[config.mk]
export PLATFORM = asap7
export DESIGN_NAME = cookie_sequencer
export DESIGN_NICKNAME = d
export VERILOG_FILES = /design/src/rtl/cookie_pkg.sv /design/src/rtl/cookie_lfsr.sv /design/src/rtl/cookie_sequencer.sv
export SDC_FILE = /design/constraint.sdc
export NUM_CORES = 1
export LEC_CHECK = 0
export ABC_AREA = 1
export BUFFER_PORTS_ARGS = -buffer_cell BUFx2_ASAP7_75t_R
export CAP_MARGIN = 20
export CORE_MARGIN = 1
export CORE_UTILIZATION = 40
export CORNER = BC
export CTS_CLUSTER_DIAMETER = 30
export DETAILED_ROUTE_END_ITERATION = 8
export PLACE_DENSITY = 0.73
export SYNTH_ARGS = -nofsm -noshare
export SYNTH_HDL_FRONTEND = slang
export SYNTH_HIERARCHICAL = 1
export SYNTH_MINIMUM_KEEP_SIZE = 0
export SYNTH_SLANG_ARGS = --single-unit
[constraint.sdc]
# times in ps, capacitances in fF
create_clock -name clk -period 460 [get_ports clk]
set_input_delay 23 -clock clk [delete_from_list [all_inputs] [get_ports clk]]
set_output_delay 23 -clock clk [all_outputs]
set_load 3 [all_outputs]
[src/rtl/cookie_pkg.sv]
// Shared definitions for the cookie sequencer: FSM state encoding and
// the random-bit LFSR constants.
package cookie_pkg;

  typedef enum logic [2:0] {
    ST_IDLE,
    ST_ARST,
    ST_RUN,
    ST_DRAIN,
    ST_DONE
  } state_t;

  localparam logic [15:0] LFSR_DEFAULT_SEED = 16'hACE1;
  // Feedback taps b0, b2, b3, b5 (x^16+x^14+x^13+x^11+1).
  localparam logic [15:0] LFSR_TAP_MASK = 16'h002D;

endpackage

[src/rtl/cookie_lfsr.sv]
// Fibonacci right-shifting LFSR that supplies random bits to the crumb array.
// A zero seed is replaced by the default seed so the register never locks up.
module cookie_lfsr
  import cookie_pkg::*;
#(
  parameter int W = 16
) (
  input  logic         clk,
  input  logic         rst,
  input  logic         load,
  input  logic [W-1:0] seed,
  input  logic         step,
  output logic         bit_o
);

  localparam logic [W-1:0] DEF_SEED = W'(LFSR_DEFAULT_SEED);
  localparam logic [W-1:0] TAPS     = W'(LFSR_TAP_MASK);

  logic [W-1:0] q;
  logic         fb;

  assign fb    = ^(q & TAPS);
  assign bit_o = q[0];

  always_ff @(posedge clk) begin
    if (rst) begin
      q <= DEF_SEED;
    end else if (load) begin
      q <= (seed == '0) ? DEF_SEED : seed;
    end else if (step) begin
      q <= {fb, q[W-1:1]};
    end
  end

endmodule

[src/rtl/cookie_sequencer.sv]
// Frame sequencer for the crumb array: array reset, a run of random bits,
// a drain of zero bits, then a one-cycle done pulse.
module cookie_sequencer
  import cookie_pkg::*;
#(
  parameter int LFSR_W      = 16,
  parameter int CHAIN_DEPTH = 16,
  parameter int LEN_W       = 8,
  parameter int ARST_CYC    = 2
) (
  input  logic              clk,
  input  logic              rst,
  input  logic              start,
  input  logic              abort,
  input  logic              seed_load,
  input  logic [LFSR_W-1:0] seed,
  input  logic [LEN_W-1:0]  run_len,
  output logic              arr_rst_n,
  output logic              arr_en,
  output logic              arr_rbit,
  output logic              busy,
  output logic              done,
  output logic [LEN_W-1:0]  bits_sent
);

  localparam int CNT_MAX = (CHAIN_DEPTH > ARST_CYC) ? CHAIN_DEPTH : ARST_CYC;
  localparam int CNT_W   = $clog2(CNT_MAX) + 1;

  state_t             state;
  logic [CNT_W-1:0]   cnt;
  logic [LEN_W-1:0]   run_len_q;
  logic               lfsr_bit;
  logic               lfsr_load;
  logic               lfsr_step;

  assign lfsr_load = (state == ST_IDLE) && seed_load;
  assign lfsr_step = (state == ST_RUN) && !abort;

  cookie_lfsr #(
    .W(LFSR_W)
  ) u_lfsr (
    .clk  (clk),
    .rst  (rst),
    .load (lfsr_load),
    .seed (seed),
    .step (lfsr_step),
    .bit_o(lfsr_bit)
  );

  // Outputs are registered decodes of the state held during the previous
  // cycle, which is what adds the leading cycle to the frame latency.
  always_ff @(posedge clk) begin
    if (rst) begin
      state     <= ST_IDLE;
      cnt       <= '0;
      run_len_q <= '0;
      bits_sent <= '0;
      arr_rst_n <= 1'b0;
      arr_en    <= 1'b0;
      arr_rbit  <= 1'b0;
      busy      <= 1'b0;
      done      <= 1'b0;
    end else if (abort && (state != ST_IDLE)) begin
      state     <= ST_IDLE;
      cnt       <= '0;
      arr_rst_n <= 1'b1;
      arr_en    <= 1'b0;
      arr_rbit  <= 1'b0;
      busy      <= 1'b0;
      done      <= 1'b0;
    end else begin
      arr_rst_n <= (state != ST_ARST);
      arr_en    <= (state == ST_RUN) || (state == ST_DRAIN);
      arr_rbit  <= (state == ST_RUN) && lfsr_bit;
      busy      <= (state != ST_IDLE);
      done      <= (state == ST_DONE);
      case (state)
        ST_IDLE: begin
          if (start && !abort) begin
            state     <= ST_ARST;
            run_len_q <= run_len;
            bits_sent <= '0;
            cnt       <= '0;
          end
        end
        ST_ARST: begin
          if (cnt == CNT_W'(ARST_CYC - 1)) begin
            cnt   <= '0;
            state <= (run_len_q != '0) ? ST_RUN : ST_DRAIN;
          end else begin
            cnt <= cnt + 1'b1;
          end
        end
        ST_RUN: begin
          if (bits_sent != run_len_q) begin
            bits_sent <= bits_sent + 1'b1;
          end
          if ((bits_sent + LEN_W'(1)) == run_len_q) begin
            state <= ST_DRAIN;
          end
        end
        ST_DRAIN: begin
          if (cnt == CNT_W'(CHAIN_DEPTH - 1)) begin
            cnt   <= '0;
            state <= ST_DONE;
          end else begin
            cnt <= cnt + 1'b1;
          end
        end
        ST_DONE: begin
          state <= ST_IDLE;
        end
        default: begin
          state <= ST_IDLE;
        end
      endcase
    end
  end

endmodule

==> results of run 1 <==
==> through the flow <==
stage / instances / cell area [µm²] / total power (W) / hold WS, ps / setup slack (ps)
after global placement: 440 / 44.4 / 0.000504 / 39.8 / 204
after floorplan: 338 / 40.6 / 0.000494 / 24.6 / 253
after global routing: 454 / 45.5 / 0.000602 / 0.724 / 190
after detailed placement: 440 / 44.4 / 0.000506 / 39.4 / 200
after CTS: 454 / 45.5 / 0.000582 / 2.88 / 199
final: 454 / 45.5 / 0.000581 / 4.05 / 198
==> registers in the layout, summed over array words and instances (netlist names) <==
signal and flops:
u_lfsr/q 16, state 3, run_len_q 8, bits_sent 8, busy 1, arr_rbit 1
arr_en 1, arr_rst_n 1, done 1, cnt 5
==> how the worst max path moves through the flow <==
| stage | from | end | slack [ps] | cells after the start |
|---|---|---|---|---|
| final | state[2]$_SDFFE_PP0P_ | bits_sent[1]$_SDFFE_PP0P_ | 198 | 8 |
| after floorplan | state[2]$_SDFFE_PP0P_ | bits_sent[3]$_SDFFE_PP0P_ | 253 | 9 |
| after detailed placement | state[2]$_SDFFE_PP0P_ | bits_sent[1]$_SDFFE_PP0P_ | 200 | 8 |
| after CTS | state[2]$_SDFFE_PP0P_ | bits_sent[1]$_SDFFE_PP0P_ | 199 | 8 |
| after global routing | state[2]$_SDFFE_PP0P_ | bits_sent[1]$_SDFFE_PP0P_ | 190 | 8 |
| after global placement | state[2]$_SDFFE_PP0P_ | bits_sent[1]$_SDFFE_PP0P_ | 204 | 8 |
==> timing repair <==
action / in CTS / in global routing
hold endpoints to repair: 7 / 0
setup endpoints to repair: 0 / 0
gates resized for setup: 0 / 0
hold buffers: 7 / 0
==> cells by family after synthesis <==
family          share of synthesized area
flops                               0.323
simple gates                        0.297
buf+inv                             0.107
compound gates                      0.210
xor+xnor                           0.0631
==> worst register-to-register path: stages (launching register included) <==
cell and delay (ps):
DFFHQNx1 60, INVx4 11, OR4x2 37, NOR2x2 30, NOR2x2 13, AOI21x1 41, INVx1 29, NAND2x1 13
AND3x1 19
==> report_power, final <==
group          internal [W]   total, W  switching, W
clock             0.0000308  0.0000788     0.0000480
sequential         0.000200   0.000229     0.0000290
combinational      0.000119   0.000273      0.000154
total              0.000349   0.000581      0.000231
==> per-layer routing <==
metal	global-route usage	vias to the layer above
M7	0	-
M3	0.116	115
M6	0	0
M4	0.0181	21
M2	0.139	1413
M5	0.0137	0
M1	-	1172
==> layout make-up <==
type | instances | area share
inverters | 63 | 0.0637
well taps | 74 | 0.0474
clock inverters | 1 | 0.00160
flip-flops and latches | 45 | 0.288
repair buffers | 48 | 0.0768
multi-input cells | 217 | 0.509
clock buffers | 6 | 0.0131
==> cell usage in the layout (no fill, tap or decap), drive strengths merged, types with 12 or more instances in the layout <==
cell | netlist | final
OAI21 | 13 | 13
BUF | 13 | 54
INV | 63 | 64
AOI21 | 18 | 18
AND2 | 12 | 12
AO221 | 15 | 15
NAND2 | 23 | 23
AO21 | 16 | 16
NOR2 | 53 | 53
DFFHQN | 45 | 45
AND3 | 25 | 25
==> run summary, run 1 <==
CP max-delay cell = DFFHQNx1
CP Cell Sequence = INVx4 > OR4x2 > NOR2x2 > NOR2x2 > AOI21x1 > INVx1 > NAND2x1 > AND3x1
H-tree levels = 2
M4 wire length = 47 µm
post-synthesis cell area = 40.6 µm²
max-slew violations = 0
Post-synth top cells = INVx1, NOR2x1, DFFHQNx1
post-layout net count = 409
CTS Buffer Depth = 2
Hold Vio Cnt, Final = 0
Hold Path Origin = abort
Initial DRC Count = 83
RSZ-0062 raised after global routing = false
PortBufs = 41
Setup Total Neg Slack = 0 ps
syn nets = 367
r2r startpoint = state[2]$_SDFFE_PP0P_
startpoint type of the worst setup path = flip-flop
DR pass1 iterations = 4
Die Height = 12.1 µm
crit path buf inv count = 2
Slew Limit Headroom = 0.606
sequential area share after synthesis = 0.323
area share of the largest cell type after synthesis = 0.323
Reg-to-Reg End = bits_sent[1]$_SDFFE_PP0P_
uppermost routed layer = M5
die area = 146 µm²
final setup fails = 0
Worst VDD drop = 2.99 mV
WL M3 = 329 µm
prevailing post-synth register cell = DFFHQNx1
antenna-violating nets left = 0
crit path capture type = flip-flop
Mean Syn Cell Area = 0.120 µm²
post-DP HPWL = 538 µm
most frequent cell after synthesis = INVx1
status = finished clean
CP dominant cell by count = NOR2x2
CTS root buf = BUFx2
Detailed Route WL = 688 µm
area delta synth->final = 12.0%
Worst-Skew Late Latency = 41 ps
FFs w/ async S/R, synth = 0
Hold Path Class = primary input to flip-flop
CTS tree = built
area occupied by multi-input gates = 23.2 µm²
critical path arrival = 295 ps
DRC Markers = 0
Sequential cell area = 13.1 µm²
post-synthesis cell count = 338
dominant cell type by area after synthesis = DFFHQNx1
Final period util = 0.570
post-CTS setup buffer count = 0
total track usage = 0.0589
ANT cells = 0
Unique masters post-synth = 30
Final min period = 262 ps
largest cells by area after synthesis = DFFHQNx1, NOR2x1, INVx1
largest net degree at the start of global routing = 19
CTS buffer count = 5
path depth of the worst reg2reg path = 8
Syn. warnings = 33
CTS Sinks = 45
Initial Util = 0.405
# fillers = 529
CP top delay family = simple AND/OR/NAND/NOR gates
layout cell share with drive strength beyond 1 = 0.289
measured slew at the worst slew-check pin = 126 ps
pwr dens = 12700 nW/µm²
Worst path max stage delay = 60 ps
Max Freq = 3.81 GHz
clock slew at reported path FFs = 29 ps
Setup Crit Path Kind = flip-flop to flip-flop
max_cap viols = 0
first-pass GRT wire length = 1150 µm
post-synthesis sequential element count = 45
Vias = 2721
Wirelength per Cell = 1.52 µm
Overflow after GRT = 0
Crit path required time = 492 ps
RePlAce Congestion = 0.524
hold depth = 2
Worst Hold Path EP = arr_rst_n$_SDFF_PP0_
leakage power = 26.3 nW
# rows = 37
final core utilization = 0.454
I/O pin cnt = 42
FF-to-FF setup slack = 198 ps
Routed M2 length = 294 µm
worst clock skew = 3.71 ps
core footprint = 100 µm²
number of vias per cell = 5.99
number of global-route vias before repair = 2571
worst-path fanout max = 16
Die Width = 12.1 µm
(Power assumes the default switching activity.)
==> run 2: changes to the inputs <==
--- a/config.mk
+++ b/config.mk
@@ -5,7 +5,7 @@
 export SDC_FILE = /design/constraint.sdc
 export NUM_CORES = 1
 export LEC_CHECK = 0
-export ABC_AREA = 1
+export ABC_AREA = 0
 export BUFFER_PORTS_ARGS = -buffer_cell BUFx2_ASAP7_75t_R
 export CAP_MARGIN = 20
 export CORE_MARGIN = 1
==> constraint.sdc (replaced) <==
# times in ps, capacitances in fF
create_clock -name clk -period 250 [get_ports clk]
set_input_delay 12.5 -clock clk [delete_from_list [all_inputs] [get_ports clk]]
set_output_delay 12.5 -clock clk [all_outputs]
set_load 3 [all_outputs]
==> run 2 against run 1 <==
- fmax up 20%
- non-clock buffer count increased by 41
- synthesized cell count is 8.0% lower
- clock power increased by 140%
- highest routed layer unchanged
==> run summary, run 2 <==
commonest non-fill, non-tap cell in the layout = BUFx2
final setup fails = 0 (unchanged)
Crit path required time = 283 ps (-209 ps)
sequential area share after synthesis = 0.327 (+0.00410)
Hold Path Class = primary input to flip-flop
Net Sw Frac = 0.360 (-0.0385)
Vias = 2890 (+6.2%)
PortBufs = 41 (unchanged)
Unique masters post-synth = 40 (+33%)
FFs w/ async S/R, synth = 0 (unchanged)
RSZ-0062 raised after global routing = false
pwr dens = 25000 nW/µm² (+96%)
post-synthesis cell count = 311 (-8.0%)
Worst-Skew Late Latency = 43 ps (+2 ps)
H-tree levels = 2 (unchanged)
Initial Util = 0.413 (+0.00825)
CTS Sinks = 45 (unchanged)
measured slew at the worst slew-check pin = 84.3 ps (-41.9 ps)
CTS buffer count = 5 (unchanged)
Worst path max stage delay = 63 ps (+3 ps)
max_cap viols = 0 (unchanged)
CTS root buf = BUFx2
max FFs per register = 16 (unchanged)
worst clock skew = 5.52 ps (+1.81 ps)
layout cell share with drive strength beyond 1 = 0.454 (+0.165)
CP dominant cell by count = AO21x1
biggest regs = u_lfsr/q: 16 flops, bits_sent: 8 flops, run_len_q: 8 flops
cell-internal power = 0.000765 W (+120%)
Wirelength per Cell = 1.59 µm (+4.7%)
number of vias per cell = 6.23 (+3.9%)
Largest Register = u_lfsr/q
Worst VDD drop = 7.21 mV (+140%)
crit path capture type = flip-flop
# rows = 36 (-2.7%)
Initial DRC Count = 93 (+12%)
DR pass1 iterations = 3 (-1)
DRC Markers = 0 (unchanged)
ANT cells = 0 (unchanged)
antenna-violating nets left = 0 (unchanged)
clock slew at reported path FFs = 33 ps (+4 ps)
Mean Syn Cell Area = 0.129 µm² (+7.3%)
Final period util = 0.875 (+0.305)
Overflow after GRT = 0 (unchanged)
Hold Vio Cnt, Final = 0 (unchanged)
core footprint = 97.1 µm² (-3.2%)
post-synthesis sequential element count = 45 (unchanged)
Post-synth top cells = DFFHQNx1, AO21x1, INVx1
syn nets = 340 (-7.4%)
post-layout net count = 420 (+2.7%)
crit path buf inv count = 3 (+1)
status = finished clean
hold_buf cts = 41 (+34)
Final min period = 219 ps (-43.4 ps)
leakage power = 29.9 nW (+13%)
most frequent cells in the layout = BUFx2, DFFHQNx1, AO21x1
largest net degree at the start of global routing = 20 (+1)
Seq pwr share = 0.371 (-0.023)
clock share of power = 0.156 (+0.020)
area delta synth->final = 19.2%
post-DP HPWL = 541 µm (+0.52%)
total track usage = 0.0635 (+0.00465)
Setup Total Neg Slack = 0 ps (unchanged)
Sequential cell area = 13.1 µm² (unchanged)
prevailing post-synth register cell = DFFHQNx1
Setup Crit Path Kind = flip-flop to flip-flop
Final Power = 0.00120 W (+110%)
Max Freq = 4.57 GHz (+20%)
die area = 144 µm² (-1.0%)
Detailed Route WL = 736 µm (+7.0%)
# fillers = 518 (-2.1%)
CTS Buffer Depth = 2 (unchanged)
most frequent cell after synthesis = DFFHQNx1
Syn. warnings = 33 (unchanged)
first-pass GRT wire length = 1250 µm (+9.3%)
post-synthesis cell area = 40.1 µm² (-1.3%)
post-CTS setup buffer count = 0 (unchanged)
Slew Limit Headroom = 0.737 (+0.131)
CP Cell Sequence = NAND2x1 > OR3x1 > INVx1 > BUFx3 > INVx3 > AOI21x1 > AO21x1 > AO21x1
I/O pin cnt = 42 (unchanged)
number of global-route vias before repair = 2855 (+11%)
Die Width = 12.0 µm (-0.52%)
CTS tree = built
Switching Power = 0.000431 W (+86%)
post_cts resized = 0 (unchanged)
area share of the largest cell type after synthesis = 0.327 (+0.00410)
worst-path fanout max = 11 (-5)
max-slew violations = 0 (unchanged)
startpoint type of the worst setup path = flip-flop
CP max-delay cell = DFFHQNx1
Die Height = 12.0 µm (-0.52%)
dominant cell type by area after synthesis = DFFHQNx1
CP top delay family = buffers and inverters
RePlAce Congestion = 0.527 (+0.61%)
largest cells by area after synthesis = DFFHQNx1, AO21x1, OA211x2
critical path arrival = 252 ps (-43 ps)
Comb pwr share = 0.472 (+0.002)
area occupied by multi-input gates = 23.1 µm² (-0.38%)
run 2: worst register-to-register path, delay by kind of cell (launching register included):
kind	cells	stage delay, ps
buf+inv	3	70
simple gates	2	38
compound gates	3	39
flops	1	63
run 2: cells by family after synthesis:
family,count (synthesis),share of synthesized area
AOI/OAI and AO/OA,91,0.242
buffers and inverters,54,0.0977
and+or+nand+nor,100,0.248
DFF,45,0.327
xor gates and xnor gates,21,0.0857
run 2: power groups by stage:
| stage | Clock [W] | Sequential, W | Combinational (W) |
|---|---|---|---|
| 6_report | 0.000187 | 0.000444 | 0.000565 |
| 5_1_grt | 0.000196 | 0.000449 | 0.000589 |
| 4_1_cts | 0.000189 | 0.000444 | 0.000567 |
| 3_5_place_dp | 0 | 0.000456 | 0.000551 |
| 3_3_place_gp | 0 | 0.000455 | 0.000548 |
| 2_1_floorplan | 0 | 0.000439 | 0.000542 |
run 2: final timing paths:
check | startpoint | endpoint | slack [ps] | depth (start not counted)
min | abort | arr_rst_n$_SDFF_PP0_ | 2 | 3
max reg2reg | state[2]$_SDFFE_PP0P_ | u_lfsr/q[5]$_SDFFE_PP1P_ | 31 | 8
min reg2reg | u_lfsr/q[0]$_SDFFE_PP1P_ | arr_rbit$_SDFF_PP0_ | 48 | 2
max | state[2]$_SDFFE_PP0P_ | u_lfsr/q[5]$_SDFFE_PP1P_ | 31 | 8
run 2: final cells by class:
class | count | share of cell area
timing repair buffer | 89 | 0.140
tap | 72 | 0.0439
clock inverter | 1 | 0.00152
inverter | 38 | 0.0384
multi-input combinational | 212 | 0.483
sequential | 45 | 0.274
clock buffer | 7 | 0.0192
run 2: stage by stage:
step | hold WS [ps] | util | area, µm² | instances | setup slack, ps
2_1_floorplan | 15.2 | - | 40.1 | 311 | 46.5
3_3_place_gp | 29.8 | 0.452 | 43.9 | 415 | 34.2
3_5_place_dp | 29.8 | 0.452 | 43.9 | 415 | 32.1
4_1_cts | 0.868 | 0.493 | 47.9 | 464 | 32.8
5_1_grt | 0.0793 | 0.493 | 47.9 | 464 | 25.0
6_report | 1.73 | 0.493 | 47.9 | 464 | 31.2
run 2: routing by layer:
metal / global-route usage / vias up / routed length, µm
M3: 0.132 / 111 / 371
M6: 0 / 0 / 0
M7: 0 / - / 0
M2: 0.143 / 1545 / 300
M1: - / 1210 / -
M4: 0.0182 / 24 / 45
M5: 0.0154 / 0 / 19
==> run 3: changes to the inputs <==
--- a/config.mk
+++ b/config.mk
@@ -13,7 +13,7 @@
 export CORNER = BC
 export CTS_CLUSTER_DIAMETER = 30
 export DETAILED_ROUTE_END_ITERATION = 8
-export PLACE_DENSITY = 0.73
+export PLACE_DENSITY_LB_ADDON = 0.3
 export SYNTH_ARGS = -nofsm -noshare
 export SYNTH_HDL_FRONTEND = slang
 export SYNTH_HIERARCHICAL = 1
==> run 3 against run 2 <==
- count of clock-buffer cells in the layout unchanged
- clock power decreased by 21%
- sequential power increased by 0.9%
- routed wire length increased by 0.54%
- power decreased by 3.2%
- clock skew decreased by 1.4 ps
- sequential share of layout area increased by 0.13 points
- sequential cell count unchanged
- fmax increased by 0.20%
- critical endpoint is now state[0]$_SDFFE_PP0P_
- largest power group unchanged
==> run summary, run 3 (synthesis results as in run 2) <==
Reg-to-Reg End = state[0]$_SDFFE_PP0P_
FF-to-FF setup slack = 32 ps (about the same)
startpoint type of the worst setup path = flip-flop
Setup Crit Path Kind = flip-flop to flip-flop
CTS root buf = BUFx2
Final min period = 218 ps (-0.442 ps)
CTS Buffer Depth = 2 (unchanged)
clock slew at reported path FFs = 33 ps (about the same)
first-pass GRT wire length = 1230 µm (-1.8%)
# rows = 36 (unchanged)
antenna-violating nets left = 0 (unchanged)
DRC Markers = 0 (unchanged)
PortBufs = 41 (unchanged)
post-CTS setup buffer count = 0 (unchanged)
CP top delay family = simple AND/OR/NAND/NOR gates
DR pass1 iterations = 2 (-1)
Setup Total Neg Slack = 0 ps (unchanged)
Slew Limit Headroom = 0.793 (+0.0559)
RSZ-0062 raised after global routing = false
CP endpoint = state[0]$_SDFFE_PP0P_
number of vias per cell = 6.25 (+0.33%)
Crit path required time = 283 ps (about the same)
Max Freq = 4.58 GHz (+0.20%)
biggest regs = u_lfsr/q: 16 flops, bits_sent: 8 flops, run_len_q: 8 flops
Largest Register = u_lfsr/q
most frequent cells in the layout = BUFx2, DFFHQNx1, AO21x1
leakage power = 29.6 nW (-0.88%)
worst setup path startpoint = bits_sent[1]$_SDFFE_PP0P_
Worst-Skew Late Latency = 42 ps (about the same)
Worst VDD drop = 5.94 mV (-18%)
number of global-route vias before repair = 2742 (-4.0%)
commonest non-fill, non-tap cell in the layout = BUFx2
die area = 144 µm² (unchanged)
Die Width = 12.0 µm (unchanged)
Initial DRC Count = 57 (-39%)
CP Depth = 7 (-1)
layout cell share with drive strength beyond 1 = 0.457 (+0.00277)
max FFs per register = 16 (unchanged)
pwr dens = 24300 nW/µm² (-2.8%)
path depth of the worst reg2reg path = 7 (-1)
measured slew at the worst slew-check pin = 66.4 ps (-17.9 ps)
max_cap viols = 0 (unchanged)
Vias = 2912 (+0.76%)
# fillers = 517 (-0.19%)
ANT cells = 0 (unchanged)
Die Height = 12.0 µm (unchanged)
Wirelength per Cell = 1.59 µm (+0.11%)
r2r startpoint = bits_sent[1]$_SDFFE_PP0P_
post-layout net count = 422 (+0.48%)
largest net degree at the start of global routing = 27 (+35%)
CTS tree = built
Worst path max stage delay = 52 ps (-11 ps)
critical path arrival = 252 ps (about the same)
crit path buf inv count = 1 (-2)
H-tree levels = 2 (unchanged)
Detailed Route WL = 740 µm (+0.54%)
Hold Slack = 2.42 ps (+0.695 ps)
CTS buffer count = 5 (unchanged)
CP Cell Sequence = BUFx3 > NOR3x2 > AND4x2 > AND3x1 > OR5x1 > OR5x1 > NAND2x1
I/O pin cnt = 42 (unchanged)
CP max-delay cell = DFFHQNx1
status = finished clean
post_cts resized = 0 (unchanged)
Final period util = 0.873 (-0.00177)
crit path capture type = flip-flop
Sequential cell area = 13.1 µm² (unchanged)
worst-path fanout max = 5 (-6)
CP dominant cell by count = OR5x1
Hold Path Class = primary input to flip-flop
Hold Vio Cnt, Final = 0 (unchanged)
final setup fails = 0 (unchanged)
area delta synth->final = 18.7%
core footprint = 97.1 µm² (unchanged)
CTS Sinks = 45 (unchanged)
post-DP HPWL = 547 µm (+1.1%)
max-slew violations = 0 (unchanged)
RePlAce Congestion = 0.514 (-2.4%)
total track usage = 0.0629 (-0.000606)
worst clock skew = 4.16 ps (-1.36 ps)
area occupied by multi-input gates = 23.1 µm² (unchanged)
Initial Util = 0.413 (unchanged)
Overflow after GRT = 0 (unchanged)
-- run 3: layer usage --
| layer | wire length (µm) | vias to the layer above | track usage |
|---|---|---|---|
| M7 | 0 | - | 0 |
| M6 | 0 | 0 | 0 |
| M5 | 19 | 0 | 0.0137 |
| M4 | 49 | 27 | 0.0174 |
| M3 | 356 | 135 | 0.127 |
| M2 | 315 | 1537 | 0.148 |
| M1 | - | 1213 | - |
-- run 3: cell type report --
| class | count | area share |
|---|---|---|
| Multi-Input combinational cell | 212 | 0.485 |
| Sequential cell | 45 | 0.275 |
| Timing Repair Buffer | 91 | 0.142 |
| Tap cell | 72 | 0.0441 |
| Inverter | 38 | 0.0386 |
| Clock buffer | 7 | 0.0125 |
| Clock inverter | 1 | 0.00245 |
-- run 3: how the worst min path moves through the flow --
stage / cells after the start / slack [ps] / endpoint / start
2_1_floorplan: 2 / 15 / u_lfsr/q[14]$_SDFFE_PP0P_ / seed[14]
3_3_place_gp: 3 / 29 / u_lfsr/q[14]$_SDFFE_PP0P_ / seed[14]
3_5_place_dp: 3 / 29 / u_lfsr/q[14]$_SDFFE_PP0P_ / seed[14]
4_1_cts: 3 / 2 / arr_rst_n$_SDFF_PP0_ / abort
5_1_grt: 3 / 1 / arr_rst_n$_SDFF_PP0_ / abort
6_report: 3 / 2 / arr_rst_n$_SDFF_PP0_ / abort
-- run 3: repair_timing --
action / CTS / global route
hold buffers: 41 / 0
hold endpoints to repair: 26 / 0
endpoints found under the setup margin: 0 / 0
-- run 3: power breakdown --
group | switching (W) | total, W | internal [W] | leakage, nW
Combinational | 0.000269 | 0.000563 | 0.000294 | 22.0
Clock | 0.0000965 | 0.000147 | 0.0000506 | 0.489
Sequential | 0.0000706 | 0.000448 | 0.000377 | 7.12
Total | 0.000436 | 0.00116 | 0.000722 | 29.6
-- run 3: worst reg2reg max path: stages, from the launching register on --
cell,delay (ps)
DFFHQNx1,52
BUFx3,23
NOR3x2,20
AND4x2,27
AND3x1,15
OR5x1,28
OR5x1,34
NAND2x1,10
-- run 3: stage by stage --
| step | power [W] | instances | util | cell area [µm²] | worst slack [ps] |
|---|---|---|---|---|---|
| finish | 0.00116 | 466 | 0.491 | 47.6 | 31.6 |
| CTS | 0.00116 | 466 | 0.491 | 47.6 | 30.9 |
| global route | 0.00120 | 466 | 0.491 | 47.6 | 25.3 |
| global placement | 0.00101 | 417 | 0.452 | 43.9 | 36.0 |
| detailed placement | 0.00101 | 417 | 0.452 | 43.9 | 32.2 |
| floorplan | 0.000981 | 311 | - | 40.1 | 46.5 |
